===== src/rtl/dm_arbiter.sv =====
// dm_arbiter: shares the single-port data memory (dm_4k) between the CPU
// load/store path and an external DMA master.
//
// The CPU path is combinational. A CPU access completes in the cycle it is
// requested, unless the DMA owns the port. In that case cpu_stall holds the PC.
//
// The DMA is granted bounded bursts of up to MAX_BURST consecutive beats.
//
// Optional feature:
//   Define DM_ARB_FAIR_EN to alternate simultaneous requests in S_IDLE
//   (round-robin). Without it, the CPU has fixed priority on ties.
//
// Handshake (DMA side): a beat transfers in every cycle where dma_req and
// dma_gnt are both high. dma_req/dma_we/dma_addr/dma_wdata must stay stable
// while dma_req is high and dma_gnt is low. Read data for a granted read beat
// appears on dma_rdata with a one-cycle dma_rvalid pulse in the next cycle.
//
// Debug: dbg_state and dbg_burst_cnt expose the arbiter FSM.
module dm_arbiter #(
  parameter int ADDR_W    = 10,
  parameter int DATA_W    = 32,
  parameter int MAX_BURST = 4
) (
  input  logic              clk,
  input  logic              reset,
  input  logic              cpu_req,
  input  logic              cpu_we,
  input  logic [ADDR_W-1:0] cpu_addr,
  input  logic [DATA_W-1:0] cpu_wdata,
  output logic [DATA_W-1:0] cpu_rdata,
  output logic              cpu_stall,
  input  logic              dma_req,
  input  logic              dma_we,
  input  logic [ADDR_W-1:0] dma_addr,
  input  logic [DATA_W-1:0] dma_wdata,
  output logic              dma_gnt,
  output logic [DATA_W-1:0] dma_rdata,
  output logic              dma_rvalid,
  output logic [ADDR_W-1:0] mem_addr,
  output logic [DATA_W-1:0] mem_din,
  output logic              mem_we,
  input  logic [DATA_W-1:0] mem_dout,
  output logic              dbg_state,
  output logic [3:0]        dbg_burst_cnt
);

  typedef enum logic {
    S_IDLE = 1'b0,
    S_DMA  = 1'b1
  } state_t;

  localparam logic       OWN_CPU    = 1'b0;
  localparam logic       OWN_DMA    = 1'b1;
  localparam logic [3:0] LAST_CNT   = 4'(MAX_BURST - 1);
  localparam logic       MULTI_BEAT = (MAX_BURST > 1);

  state_t     state;
  logic [3:0] burst_cnt;
  logic       last_owner;

  logic tie_to_dma;
  logic dma_win;
  logic dma_gnt_c;
  logic cpu_gnt_c;

  // Arbitration. All grants are forced low while reset is asserted.
  always_comb begin
`ifdef DM_ARB_FAIR_EN
    tie_to_dma = (last_owner == OWN_CPU);
`else
    tie_to_dma = 1'b0;
`endif
    dma_win   = (state == S_IDLE) && dma_req && (!cpu_req || tie_to_dma);
    dma_gnt_c = reset && ((state == S_DMA) ? dma_req : dma_win);
    cpu_gnt_c = reset && (state == S_IDLE) && !dma_win && cpu_req;
  end

  // Memory port mux. With no DMA grant the CPU inputs drive the port.
  // The CPU can only write while it actually holds the grant.
  always_comb begin
    dma_gnt   = dma_gnt_c;
    cpu_stall = reset && cpu_req && !cpu_gnt_c;
    cpu_rdata = mem_dout;
    if (dma_gnt_c) begin
      mem_addr = dma_addr;
      mem_din  = dma_wdata;
      mem_we   = dma_we;
    end else begin
      mem_addr = cpu_addr;
      mem_din  = cpu_wdata;
      mem_we   = cpu_gnt_c && cpu_we;
    end
  end

  // Burst FSM, owner history and registered DMA read data.
  always_ff @(posedge clk or negedge reset) begin
    if (!reset) begin
      state      <= S_IDLE;
      burst_cnt  <= 4'd0;
      last_owner <= OWN_DMA;
      dma_rdata  <= '0;
      dma_rvalid <= 1'b0;
    end else begin
      case (state)
        S_IDLE: begin
          if (dma_win && MULTI_BEAT) begin
            state     <= S_DMA;
            burst_cnt <= 4'd1;
          end
        end
        S_DMA: begin
          if (!dma_req || burst_cnt == LAST_CNT) begin
            state     <= S_IDLE;
            burst_cnt <= 4'd0;
          end else begin
            burst_cnt <= burst_cnt + 4'd1;
          end
        end
        default: begin
          state     <= S_IDLE;
          burst_cnt <= 4'd0;
        end
      endcase

      if (dma_gnt_c) begin
        last_owner <= OWN_DMA;
      end else if (cpu_gnt_c) begin
        last_owner <= OWN_CPU;
      end

      dma_rvalid <= dma_gnt_c && !dma_we;
      if (dma_gnt_c && !dma_we) begin
        dma_rdata <= mem_dout;
      end
    end
  end

  assign dbg_state     = state;
  assign dbg_burst_cnt = burst_cnt;

endmodule


===== config.mk =====
export PLATFORM = ihp-sg13g2
export DESIGN_NAME = dm_arbiter
export DESIGN_NICKNAME = d
export VERILOG_FILES = /design/src/rtl/dm_arbiter.sv
export SDC_FILE = /design/constraint.sdc
export NUM_CORES = 1
export LEC_CHECK = 0
export ABC_AREA = 1
export BUFFER_PORTS_ARGS = -buffer_cell sg13g2_buf_2
export CAP_MARGIN = 20
export CORE_ASPECT_RATIO = 0.7
export CORE_UTILIZATION = 30
export DETAILED_ROUTE_END_ITERATION = 7
export PLACE_DENSITY_LB_ADDON = 0.25
export SYNTH_ARGS = -nofsm -noshare
export SYNTH_HDL_FRONTEND = slang
export SYNTH_SLANG_ARGS = --single-unit

===== constraint.sdc =====
create_clock -name clk -period 0.8 [get_ports clk]
set_input_delay 0.08 -clock clk [delete_from_list [all_inputs] [get_ports clk]]
set_output_delay 0.08 -clock clk [all_outputs]
set_load 0.05 [all_outputs]

==> results of run 1 <==
## critical path, stage by stage (launching register included)
cell and delay [ns]:
dfrbpq_2 0.19, nand2_2 0.04, nand2_2 0.06, nand2_2 0.06, buf_8 0.09, buf_16 0.08
buf_16 0.07, buf_1 0.07, nand2_2 0.04, o21ai_1 0.06, buf_4 0.17
## path summary, 6_finish.rpt
path | from | endpoint | slack (ns)
worst min register to register | dma_rdata[31] | dma_rdata[31] | 0.28
worst max-delay path | dbg_state | mem_din[10] | -0.36
min in group asynchronous | reset | dbg_burst_cnt[2] | 0.35
worst min-delay path | mem_dout[2] | dma_rdata[2] | 0.1
max in group asynchronous | reset | dma_rdata[21] | 0.12
worst max register to register | dbg_state | dma_rdata[5] | -0.14
## metal layers
metal   vias to the layer above  share of wire  wire, um  GRT usage
Metal4                        0         0.0052        82          0
Metal1                     1673              -         -          -
Metal2                     1329           0.49      7630      0.188
Metal3                       25           0.51      7920      0.151
Metal5                        -              0         0          0
## power by group through the flow
stage | clock network (mW) | registers (mW) | logic (mW)
finish | 1.44 | 3.60 | 3.92
global route | 1.55 | 3.66 | 4.13
CTS | 1.47 | 3.60 | 3.90
detailed placement | 0 | 3.62 | 3.51
global placement | 0 | 3.62 | 3.46
floorplan | 0 | 4.49 | 1.33
## metrics by stage
step	hold WS [ns]	util	setup slack [ns]	setup TNS, ns
2_1_floorplan	0.177	-	-0.379	-19.05
3_3_place_gp	0.267	0.497	-0.154	-8.67
3_5_place_dp	0.266	0.498	-0.340	-12.57
4_1_cts	0.0812	0.569	-0.360	-21.20
5_1_grt	0.0849	0.573	-0.458	-23.92
6_report	0.0952	0.573	-0.362	-17.69
## cell usage in the layout (no fill, tap or decap), drive strengths merged
| cell type | n |
|---|---|
| a21oi | 3 |
| a22oi | 1 |
| and3 | 1 |
| buf | 330 |
| dfrbpq | 38 |
| inv | 54 |
| nand2 | 117 |
| nand2b | 1 |
| nand3 | 5 |
| nand4 | 33 |
| nor2 | 2 |
| o21ai | 44 |
| or3 | 1 |
## timing repair
item,4_1_cts,5_1_grt
setup endpoints to repair,78,83
resized for setup,91,13
pin swaps,12,10
setup buffers,16,1
## state kept, by name (all words and copies together) (netlist names)
register       flops
dbg_burst_cnt      4
dma_rvalid         1
dbg_state          1
dma_rdata         32
## kinds of logic after synthesis
group / synth area share
AND/OR/NAND/NOR: 0.300
buffers and inverters: 0.176
flip-flops: 0.424
AO/OA/AOI/OAI: 0.0996
## area by class of cell
cell class                      count  share of cell area
Clock buffer                       14              0.0306
Clock inverter                      2             0.00134
Inverter                           52              0.0356
Multi-Input combinational cell    208               0.235
Sequential cell                    38               0.230
Timing Repair Buffer              316               0.468
==> results.sh, run 1 <==
export IMPL_outcome="finished with violations"
export IMPL_violations="setup timing"
export IMPL_layout_worst_path_cycle_share=1.45
export IMPL_wl_per_cell_um=24.8
export IMPL_drtPass1Iterations=4
export IMPL_r2r_cells=9
export IMPL_slew_viol_final=0
export IMPL_stdcell_count=630
export IMPL_dp_cells=610
export IMPL_ys_warn_count=1
export IMPL_fp_row_count=26
export IMPL_worstPathArrival_ns=1.08
export IMPL_drcViolationCount=0
export IMPL_n_antenna_cell=0
export IMPL_hp_class="in -> reg"
export IMPL_yosysSeqAreaShare=0.424
export IMPL_maxCapViolCount=0
export IMPL_grt_pass1_vias=3336
export IMPL_worst_slew_pin_transition_ns=0.151
export IMPL_fp_dieArea_um2=24500
export IMPL_criticalPathCategory="reg -> out"
export IMPL_pwr_share_comb=0.438
export IMPL_die_x_um=180
export IMPL_vias=3027
export IMPL_end_kind="primary output"
export IMPL_synth_seq_cells=38
export IMPL_cp_required_ns=0.72
export IMPL_syn2layout_area_growth_pct=84.9
export IMPL_placeableCoreArea_um2=14200
export IMPL_p_int_mw=5.72
export IMPL_switching_share=0.361
export IMPL_critPathLaunchType="register"
export IMPL_drt_vias_per_instance=4.80
export IMPL_yosysTopAreaCell="dfrbpq_1"
export IMPL_synth_nets=475
export IMPL_holdBufCountCts=0
export IMPL_grt_max_degree=9
export IMPL_synth_top_area_share=0.424
export IMPL_io_pins=237
export IMPL_yosysMostFrequentCell="nand2_1"
export IMPL_worst_clock_skew_ns=0.00357
export IMPL_cts_tree="built"
export IMPL_antenna_found_initial=0
export IMPL_synthTopCellsByCount="nand2_1 (113), inv_1 (52), buf_1 (46)"
export IMPL_p_per_area_nw_per_um2=1100
export IMPL_htreeDepth=3
export IMPL_fin_ws_ns=-0.362
export IMPL_gp_congestion=0.637
export IMPL_synthDistinctLibCells=17
export IMPL_syn_inst=353
export IMPL_peakVddDrop_mv=48.6
export IMPL_syn_area_um2=4390
export IMPL_cts_max_path_buffers=2
export IMPL_ant_nets=0
export IMPL_drv_fanout=0
export IMPL_die_y_um=136
export IMPL_grt_usage=0.0840
export IMPL_finish_instance_area_um2=8110
export IMPL_multiInputGateArea_um2=1910
export IMPL_power_leakage_nw=455
export IMPL_cp_max_fo=8
export IMPL_grt_pass1_wl_mm=22.7
export IMPL_period_needed_ns=1.16
export IMPL_overflow=0
export IMPL_p_seq_frac=0.402
export IMPL_drt_total_wl_mm=15.6
export IMPL_regArea_um2=1860
export IMPL_cts_buffers=9
export IMPL_dpl_hpwl_mm=13.2
export IMPL_worstSkewPairLatency_ns=0.17
export IMPL_power_mw=8.95
export IMPL_drtIter0Drc=192
export IMPL_cts_num_sinks=38
export IMPL_cts_root_buf="buf_8"
export IMPL_initial_core_util=0.310
export IMPL_yosys_top_cells_area="dfrbpq_1 (42%), nand2_1 (19%), o21ai_1 (9.1%)"
export IMPL_power_switching_mw=3.23
export IMPL_relSlewSlack=0.940
export IMPL_clkPwrFrac=0.161
export IMPL_nNetsFinal=747
export IMPL_rsz0062_at_grt="yes"
export IMPL_holdPathStages=3
export IMPL_synth_flop_cell="dfrbpq_1"
export IMPL_post_dp_cell_area_um2=7050
export IMPL_drive_above_1_share=0.538
export IMPL_fillers=782
export IMPL_finalHoldViolCount=0
export IMPL_port_buffers=236
export IMPL_path_clk_slew_ns=0.03
export IMPL_setup_viol=77
export IMPL_n_tap_cell=0
export IMPL_fmax_mhz=860
export IMPL_postSynthAreaPerCell_um2=12.4
Power figures use the tool's default switching activity.
==> inputs of run 2 (changes only) <==
--- a/config.mk
+++ b/config.mk
@@ -8,10 +8,12 @@
 export ABC_AREA = 1
 export BUFFER_PORTS_ARGS = -buffer_cell sg13g2_buf_2
 export CAP_MARGIN = 20
-export CORE_ASPECT_RATIO = 0.7
+export CORE_ASPECT_RATIO = 1.25
 export CORE_UTILIZATION = 30
+export CTS_CLUSTER_SIZE = 7
 export DETAILED_ROUTE_END_ITERATION = 7
 export PLACE_DENSITY_LB_ADDON = 0.25
+export SLEW_MARGIN = 10
 export SYNTH_ARGS = -nofsm -noshare
 export SYNTH_HDL_FRONTEND = slang
 export SYNTH_SLANG_ARGS = --single-unit
==> run 2 against run 1 <==
  * Global-route usage barely moved
  * Clock skew up 0.0014 ns
  * Power down 4.7%
  * The run still ends with setup timing unresolved
  * Sequential share of layout area shrank 0.077 points
  * Fmax shrank 4.5%
  * First-iteration DRC count is 23% lower
  * Register-to-register slack worse by 0.02 ns
  * Setup slack got worse by 0.054 ns
  * Critical endpoint is now mem_addr[2]
  * Sequential power hardly changed
  * Cell area is 0.34% higher
==> results.sh, run 2 (synthesized netlist as in run 1, its figures left out) <==
export IMPL_outcome="finished with violations"
export IMPL_violations="setup timing"
export IMPL_grt_pass1_wl_mm=22.3
export IMPL_worst_slew_pin_transition_ns=0.146
export IMPL_antenna_found_initial=0
export IMPL_layout_common_cells="buf_2 (204), nand2_1 (68), buf_4 (52), inv_1 (50), nand2_2 (49)"
export IMPL_cts_tree="built"
export IMPL_fp_dieArea_um2=24400
export IMPL_end_kind="primary output"
export IMPL_grt_max_degree=9
export IMPL_vias=3038
export IMPL_cp_slowest_cell="dfrbpq_2"
export IMPL_peakVddDrop_mv=11.3
export IMPL_io_pins=237
export IMPL_gp_congestion=0.668
export IMPL_hp_start="mem_dout[31]"
export IMPL_grt_pass1_vias=3136
export IMPL_relSlewSlack=0.942
export IMPL_dpl_hpwl_mm=13.0
export IMPL_r2r_start="dbg_state"
export IMPL_ant_nets=0
export IMPL_slew_viol_final=0
export IMPL_htreeDepth=3
export IMPL_cts_root_buf="buf_4"
export IMPL_power_mw=8.53
export IMPL_port_buffers=236
export IMPL_worstPathArrival_ns=1.14
export IMPL_drv_fanout=0
export IMPL_overflow=0
export IMPL_placeableCoreArea_um2=14200
export IMPL_critPathLaunchType="register"
export IMPL_layout_worst_path_cycle_share=1.52
export IMPL_finish_instance_area_um2=8140
export IMPL_dp_cells=602
export IMPL_fp_row_count=35
export IMPL_cts_num_sinks=38
export IMPL_maxCapViolCount=0
export IMPL_drcViolationCount=0
export IMPL_holdBufCountCts=0
export IMPL_crit_start="dbg_state"
export IMPL_fmax_mhz=822
export IMPL_die_x_um=143
export IMPL_drt_vias_per_instance=4.88
export IMPL_drive_above_1_share=0.560
export IMPL_cts_buffers=9
export IMPL_drt_total_wl_mm=16.1
export IMPL_cp_max_fo=8
export IMPL_cts_max_path_buffers=2
export IMPL_syn2layout_area_growth_pct=85.5
export IMPL_worst_path_buf_inv=4
export IMPL_p_per_area_nw_per_um2=1050
export IMPL_cp_required_ns=0.72
export IMPL_path_clk_slew_ns=0.04
export IMPL_stdcell_count=623
export IMPL_grt_usage=0.0836
export IMPL_finalHoldViolCount=0
export IMPL_postLayoutCoreUtil=0.572
export IMPL_regMostFlops="dma_rdata"
export IMPL_rsz0062_at_grt="yes"
export IMPL_period_needed_ns=1.22
export IMPL_n_antenna_cell=0
export IMPL_n_tap_cell=0
export IMPL_largest_reg_flops=32
export IMPL_die_y_um=170
export IMPL_cp_top_family="buffers and inverters"
export IMPL_setup_viol=78
export IMPL_initial_core_util=0.309
export IMPL_cpMostUsedCell="nand2_2"
export IMPL_drtPass1Iterations=4
export IMPL_fillers=831
export IMPL_post_dp_cell_area_um2=7010
export IMPL_final_common_cell="buf_2"
export IMPL_power_leakage_nw=450
export IMPL_hp_class="in -> reg"
export IMPL_cpPeakStageDelay_ns=0.20
export IMPL_worst_clock_skew_ns=0.00500
export IMPL_nNetsFinal=740
export IMPL_drtIter0Drc=147
export IMPL_criticalPathCategory="reg -> out"
export IMPL_fin_ws_ns=-0.417
export IMPL_wl_per_cell_um=25.8
export IMPL_crit_chain="nand2_2, nand2_2, nand2_2, buf_16, buf_16, buf_8, o21ai_1, buf_4"
export IMPL_worstSkewPairLatency_ns=0.23
-- run 2: cell count changes in the layout (fill, tap and decap cells not counted) --
cell / before / now
buf_1: 40 / 29
buf_8: 32 / 23
buf_2: 199 / 204
nand2_1: 73 / 68
nand2_2: 44 / 49
buf_16: 11 / 15
buf_4: 48 / 52
inv_1: 51 / 50
inv_2: 3 / 2
inv_4: 0 / 1
inv_8: 0 / 1
-- run 2: timing repair --
item                       4_1_cts  5_1_grt
setup buffers                   12        3
setup endpoints to repair       79       84
gates resized for setup         91       29
pin swaps                       11       10
hold endpoints to repair         0        0
-- run 2: area by class of cell --
cell class	instances	area, um2	share of cell area
multi-input cells	208	1920	0.236
clock inverters	2	10.9	0.00134
flip-flops and latches	38	1860	0.229
clock buffers	14	167	0.0205
inverters	52	305	0.0374
repair buffers	309	3870	0.476
-- run 2: worst paths after layout --
kind	endpoint	slack, ns	depth (start not counted)
worst max-delay path	mem_addr[2]	-0.42	8
worst min-delay path	dma_rdata[31]	0.04	3
worst max register to register	dma_rdata[27]	-0.16	8
worst min register to register	dma_rdata[4]	0.29	2
max in group asynchronous	dma_rdata[7]	0.30	5
min in group asynchronous	dma_rdata[8]	0.24	3
-- run 2: through the flow --
| step | TNS, ns | worst slack, ns | hold WS [ns] |
|---|---|---|---|
| 6_report | -20.53 | -0.417 | 0.0382 |
| 5_1_grt | -26.42 | -0.509 | 0.0151 |
| 4_1_cts | -22.05 | -0.411 | 0.0238 |
| 3_5_place_dp | -13.05 | -0.323 | 0.269 |
| 3_3_place_gp | -6.27 | -0.108 | 0.265 |
| 2_1_floorplan | -19.05 | -0.379 | 0.177 |
-- run 2: layer usage --
layer | part of all wire | GRT usage | vias up | routed length [um]
Metal1 | - | - | 1664 | -
Metal2 | 0.48 | 0.190 | 1335 | 7730
Metal3 | 0.50 | 0.148 | 39 | 8070
Metal4 | 0.017 | 0 | 0 | 274
Metal5 | 0 | 0 | - | 0
-- run 2: power breakdown --
| part | internal, mW | switching (mW) | total [mW] |
|---|---|---|---|
| registers | 3.32 | 0.258 | 3.58 |
| logic | 1.56 | 2.46 | 4.02 |
| clock network | 0.489 | 0.444 | 0.934 |
-- run 2: tightest hold or removal path: stages --
cell and delay, ns:
buf_2 0.06, nand4_1 0.04, nand2_1 0.04
==> inputs of run 3 (changes only) <==
--- a/config.mk
+++ b/config.mk
@@ -8,12 +8,12 @@
 export ABC_AREA = 1
 export BUFFER_PORTS_ARGS = -buffer_cell sg13g2_buf_2
 export CAP_MARGIN = 20
-export CORE_ASPECT_RATIO = 1.25
+export CORE_ASPECT_RATIO = 2
 export CORE_UTILIZATION = 30
 export CTS_CLUSTER_SIZE = 7
 export DETAILED_ROUTE_END_ITERATION = 7
 export PLACE_DENSITY_LB_ADDON = 0.25
-export SLEW_MARGIN = 10
+export SLEW_MARGIN = 20
 export SYNTH_ARGS = -nofsm -noshare
 export SYNTH_HDL_FRONTEND = slang
 export SYNTH_SLANG_ARGS = --single-unit
==> run 3 against run 2 <==
  * The flow still finishes with violations (setup timing)
  * Power rose by 2.5%
  * Sequential share of layout area up 1.4 points
  * Die area rose by 1.9%
  * Critical path depth down 1
  * Wire length fell by 2.4%
  * Utilization decreased by 2.9 points
  * Hold slack better by 0.055 ns
  * Cell count is 0.96% lower
  * First-iteration DRC count grew 0.68%
  * Highest routed layer unchanged
==> results.sh, run 3 (synthesized netlist as in run 1, its figures left out) <==
export IMPL_outcome="finished with violations"
export IMPL_violations="setup timing"
export IMPL_drv_fanout=0
export IMPL_worst_clock_skew_ns=0.00254
export IMPL_ant_nets=0
export IMPL_finish_instance_area_um2=7680
export IMPL_fmax_mhz=908
export IMPL_fp_dieArea_um2=24800
export IMPL_largest_reg_flops=32
export IMPL_cts_max_path_buffers=2
export IMPL_grt_max_degree=9
export IMPL_drt_vias_per_instance=4.93
export IMPL_power_switching_mw=3.19
export IMPL_worstSkewPairLatency_ns=0.17
export IMPL_finalHoldViolCount=0
export IMPL_n_antenna_cell=0
export IMPL_cts_tree="built"
export IMPL_relSlewSlack=0.935
export IMPL_fin_ws_ns=-0.302
export IMPL_power_leakage_nw=465
export IMPL_setup_viol=78
export IMPL_p_per_area_nw_per_um2=1140
export IMPL_crit_end="mem_addr[9]"
export IMPL_die_y_um=206
export IMPL_placeableCoreArea_um2=14100
export IMPL_criticalPathCategory="reg -> out"
export IMPL_fillers=834
export IMPL_wl_per_cell_um=25.4
export IMPL_n_tap_cell=0
export IMPL_antenna_found_initial=0
export IMPL_gp_congestion=0.632
export IMPL_reg2reg_to="dma_rdata[2]"
export IMPL_hp_class="in -> reg"
export IMPL_drive_above_1_share=0.522
export IMPL_regArea_um2=1860
export IMPL_drtIter0Drc=148
export IMPL_metal2_usage=0.202
export IMPL_critPathLaunchType="register"
export IMPL_slew_viol_final=0
export IMPL_syn2layout_area_growth_pct=75.1
export IMPL_regMostFlops="dma_rdata"
export IMPL_fp_row_count=44
export IMPL_switching_share=0.364
export IMPL_cp_slowest_cell="dfrbpq_2"
export IMPL_grt_pass1_wl_mm=22.6
export IMPL_r2r_start="dbg_state"
export IMPL_worst_path_buf_inv=3
export IMPL_period_needed_ns=1.10
export IMPL_grt_use_metal4=0
export IMPL_holdBufCountCts=0
export IMPL_p_seq_frac=0.409
export IMPL_postLayoutCoreUtil=0.544
export IMPL_clkPwrFrac=0.164
export IMPL_nNetsFinal=734
export IMPL_cp_depth=7
export IMPL_peakVddDrop_mv=9.51
export IMPL_path_clk_slew_ns=0.03
export IMPL_p_int_mw=5.56
export IMPL_layout_common_cells="buf_2 (198), nand2_1 (81), inv_1 (51), buf_4 (48), o21ai_1 (44)"
export IMPL_maxCapViolCount=0
export IMPL_overflow=0
export IMPL_port_buffers=236
export IMPL_cp_required_ns=0.72
export IMPL_worstPathArrival_ns=1.02
export IMPL_cts_buffers=9
export IMPL_initial_core_util=0.311
export IMPL_multiInputGateArea_um2=1880
export IMPL_cts_root_buf="buf_8"
export IMPL_rsz0062_at_grt="yes"
export IMPL_drcViolationCount=0
export IMPL_drt_total_wl_mm=15.7
export IMPL_die_x_um=121
export IMPL_cp_max_fo=8
export IMPL_post_dp_cell_area_um2=6950
export IMPL_layout_worst_path_cycle_share=1.38
export IMPL_grt_usage=0.0836
export IMPL_crit_start="dbg_state"
export IMPL_r2r_cells=9
export IMPL_worst_slew_pin_transition_ns=0.163
export IMPL_crit_chain="nand2_2, nand2_2, nand2_2, buf_8, buf_8, o21ai_1, buf_4"
export IMPL_setup_tns_final_ns=-16.27
export IMPL_cts_num_sinks=38
export IMPL_dpl_hpwl_mm=13.5
export IMPL_final_common_cell="buf_2"
export IMPL_grt_use_metal3=0.138
export IMPL_drtPass1Iterations=4
export IMPL_io_pins=237
export IMPL_cpPeakStageDelay_ns=0.18
export IMPL_htreeDepth=3
export IMPL_end_kind="primary output"
export IMPL_cpMostUsedCell="nand2_2"
export IMPL_busiest_layer="Metal2"
export IMPL_cp_top_family="buffers and inverters"
export IMPL_grt_pass1_vias=3148
export IMPL_worst_r2r_setup_slack_ns=-0.17
export IMPL_vias=3040
export IMPL_pwr_share_comb=0.427
-- run 3: routing by layer --
metal / part of all wire / wire [um]
Metal2: 0.50 / 7840
Metal5: 0 / 0
Metal4: 0.017 / 273
Metal3: 0.48 / 7560
-- run 3: area by class of cell --
| cell class | instances | share of cell area |
|---|---|---|
| inverter | 52 | 0.0375 |
| multi-input combinational | 208 | 0.244 |
| clock buffer | 14 | 0.0323 |
| sequential | 38 | 0.243 |
| clock inverter | 2 | 0.00142 |
| timing repair buffer | 303 | 0.442 |
-- run 3: worst min-delay path: stages --
cell	delay, ns
buf_2	0.06
nand4_1	0.04
nand2_1	0.05
-- run 3: worst min-delay path by stage --
stage	endpoint	slack [ns]	cells after the start	from
CTS	dma_rdata[22]	0.09	3	mem_dout[22]
detailed placement	dma_rdata[12]	0.27	3	mem_dout[12]
global placement	dma_rdata[20]	0.27	3	mem_dout[20]
finish	dma_rdata[31]	0.09	3	mem_dout[31]
global route	dma_rdata[24]	0.08	3	mem_dout[24]
floorplan	dbg_burst_cnt[0]	0.18	0	reset
-- run 3: stage by stage --
stage / setup WS, ns / std cells / power (mW) / hold WS [ns]
2_1_floorplan: -0.379 / 353 / 5.83 / 0.177
3_3_place_gp: -0.154 / 596 / 7.06 / 0.267
3_5_place_dp: -0.170 / 596 / 7.12 / 0.272
4_1_cts: -0.316 / 615 / 8.77 / 0.0851
5_1_grt: -0.387 / 617 / 9.10 / 0.0819
6_report: -0.302 / 617 / 8.75 / 0.0935
-- run 3: power groups by stage --
| stage | registers, mW | logic [mW] | clock network, mW |
|---|---|---|---|
| after floorplan | 4.49 | 1.33 | 0 |
| after global placement | 3.59 | 3.47 | 0 |
| after detailed placement | 3.61 | 3.51 | 0 |
| after CTS | 3.59 | 3.73 | 1.46 |
| after global routing | 3.63 | 3.95 | 1.52 |
| final | 3.58 | 3.73 | 1.43 |
-- run 3: timing repair --
action	CTS	global route
pin swaps	7	5
gates resized for setup	64	6
endpoints found under the hold margin	0	0
endpoints found under the setup margin	78	81
setup buffers	5	2
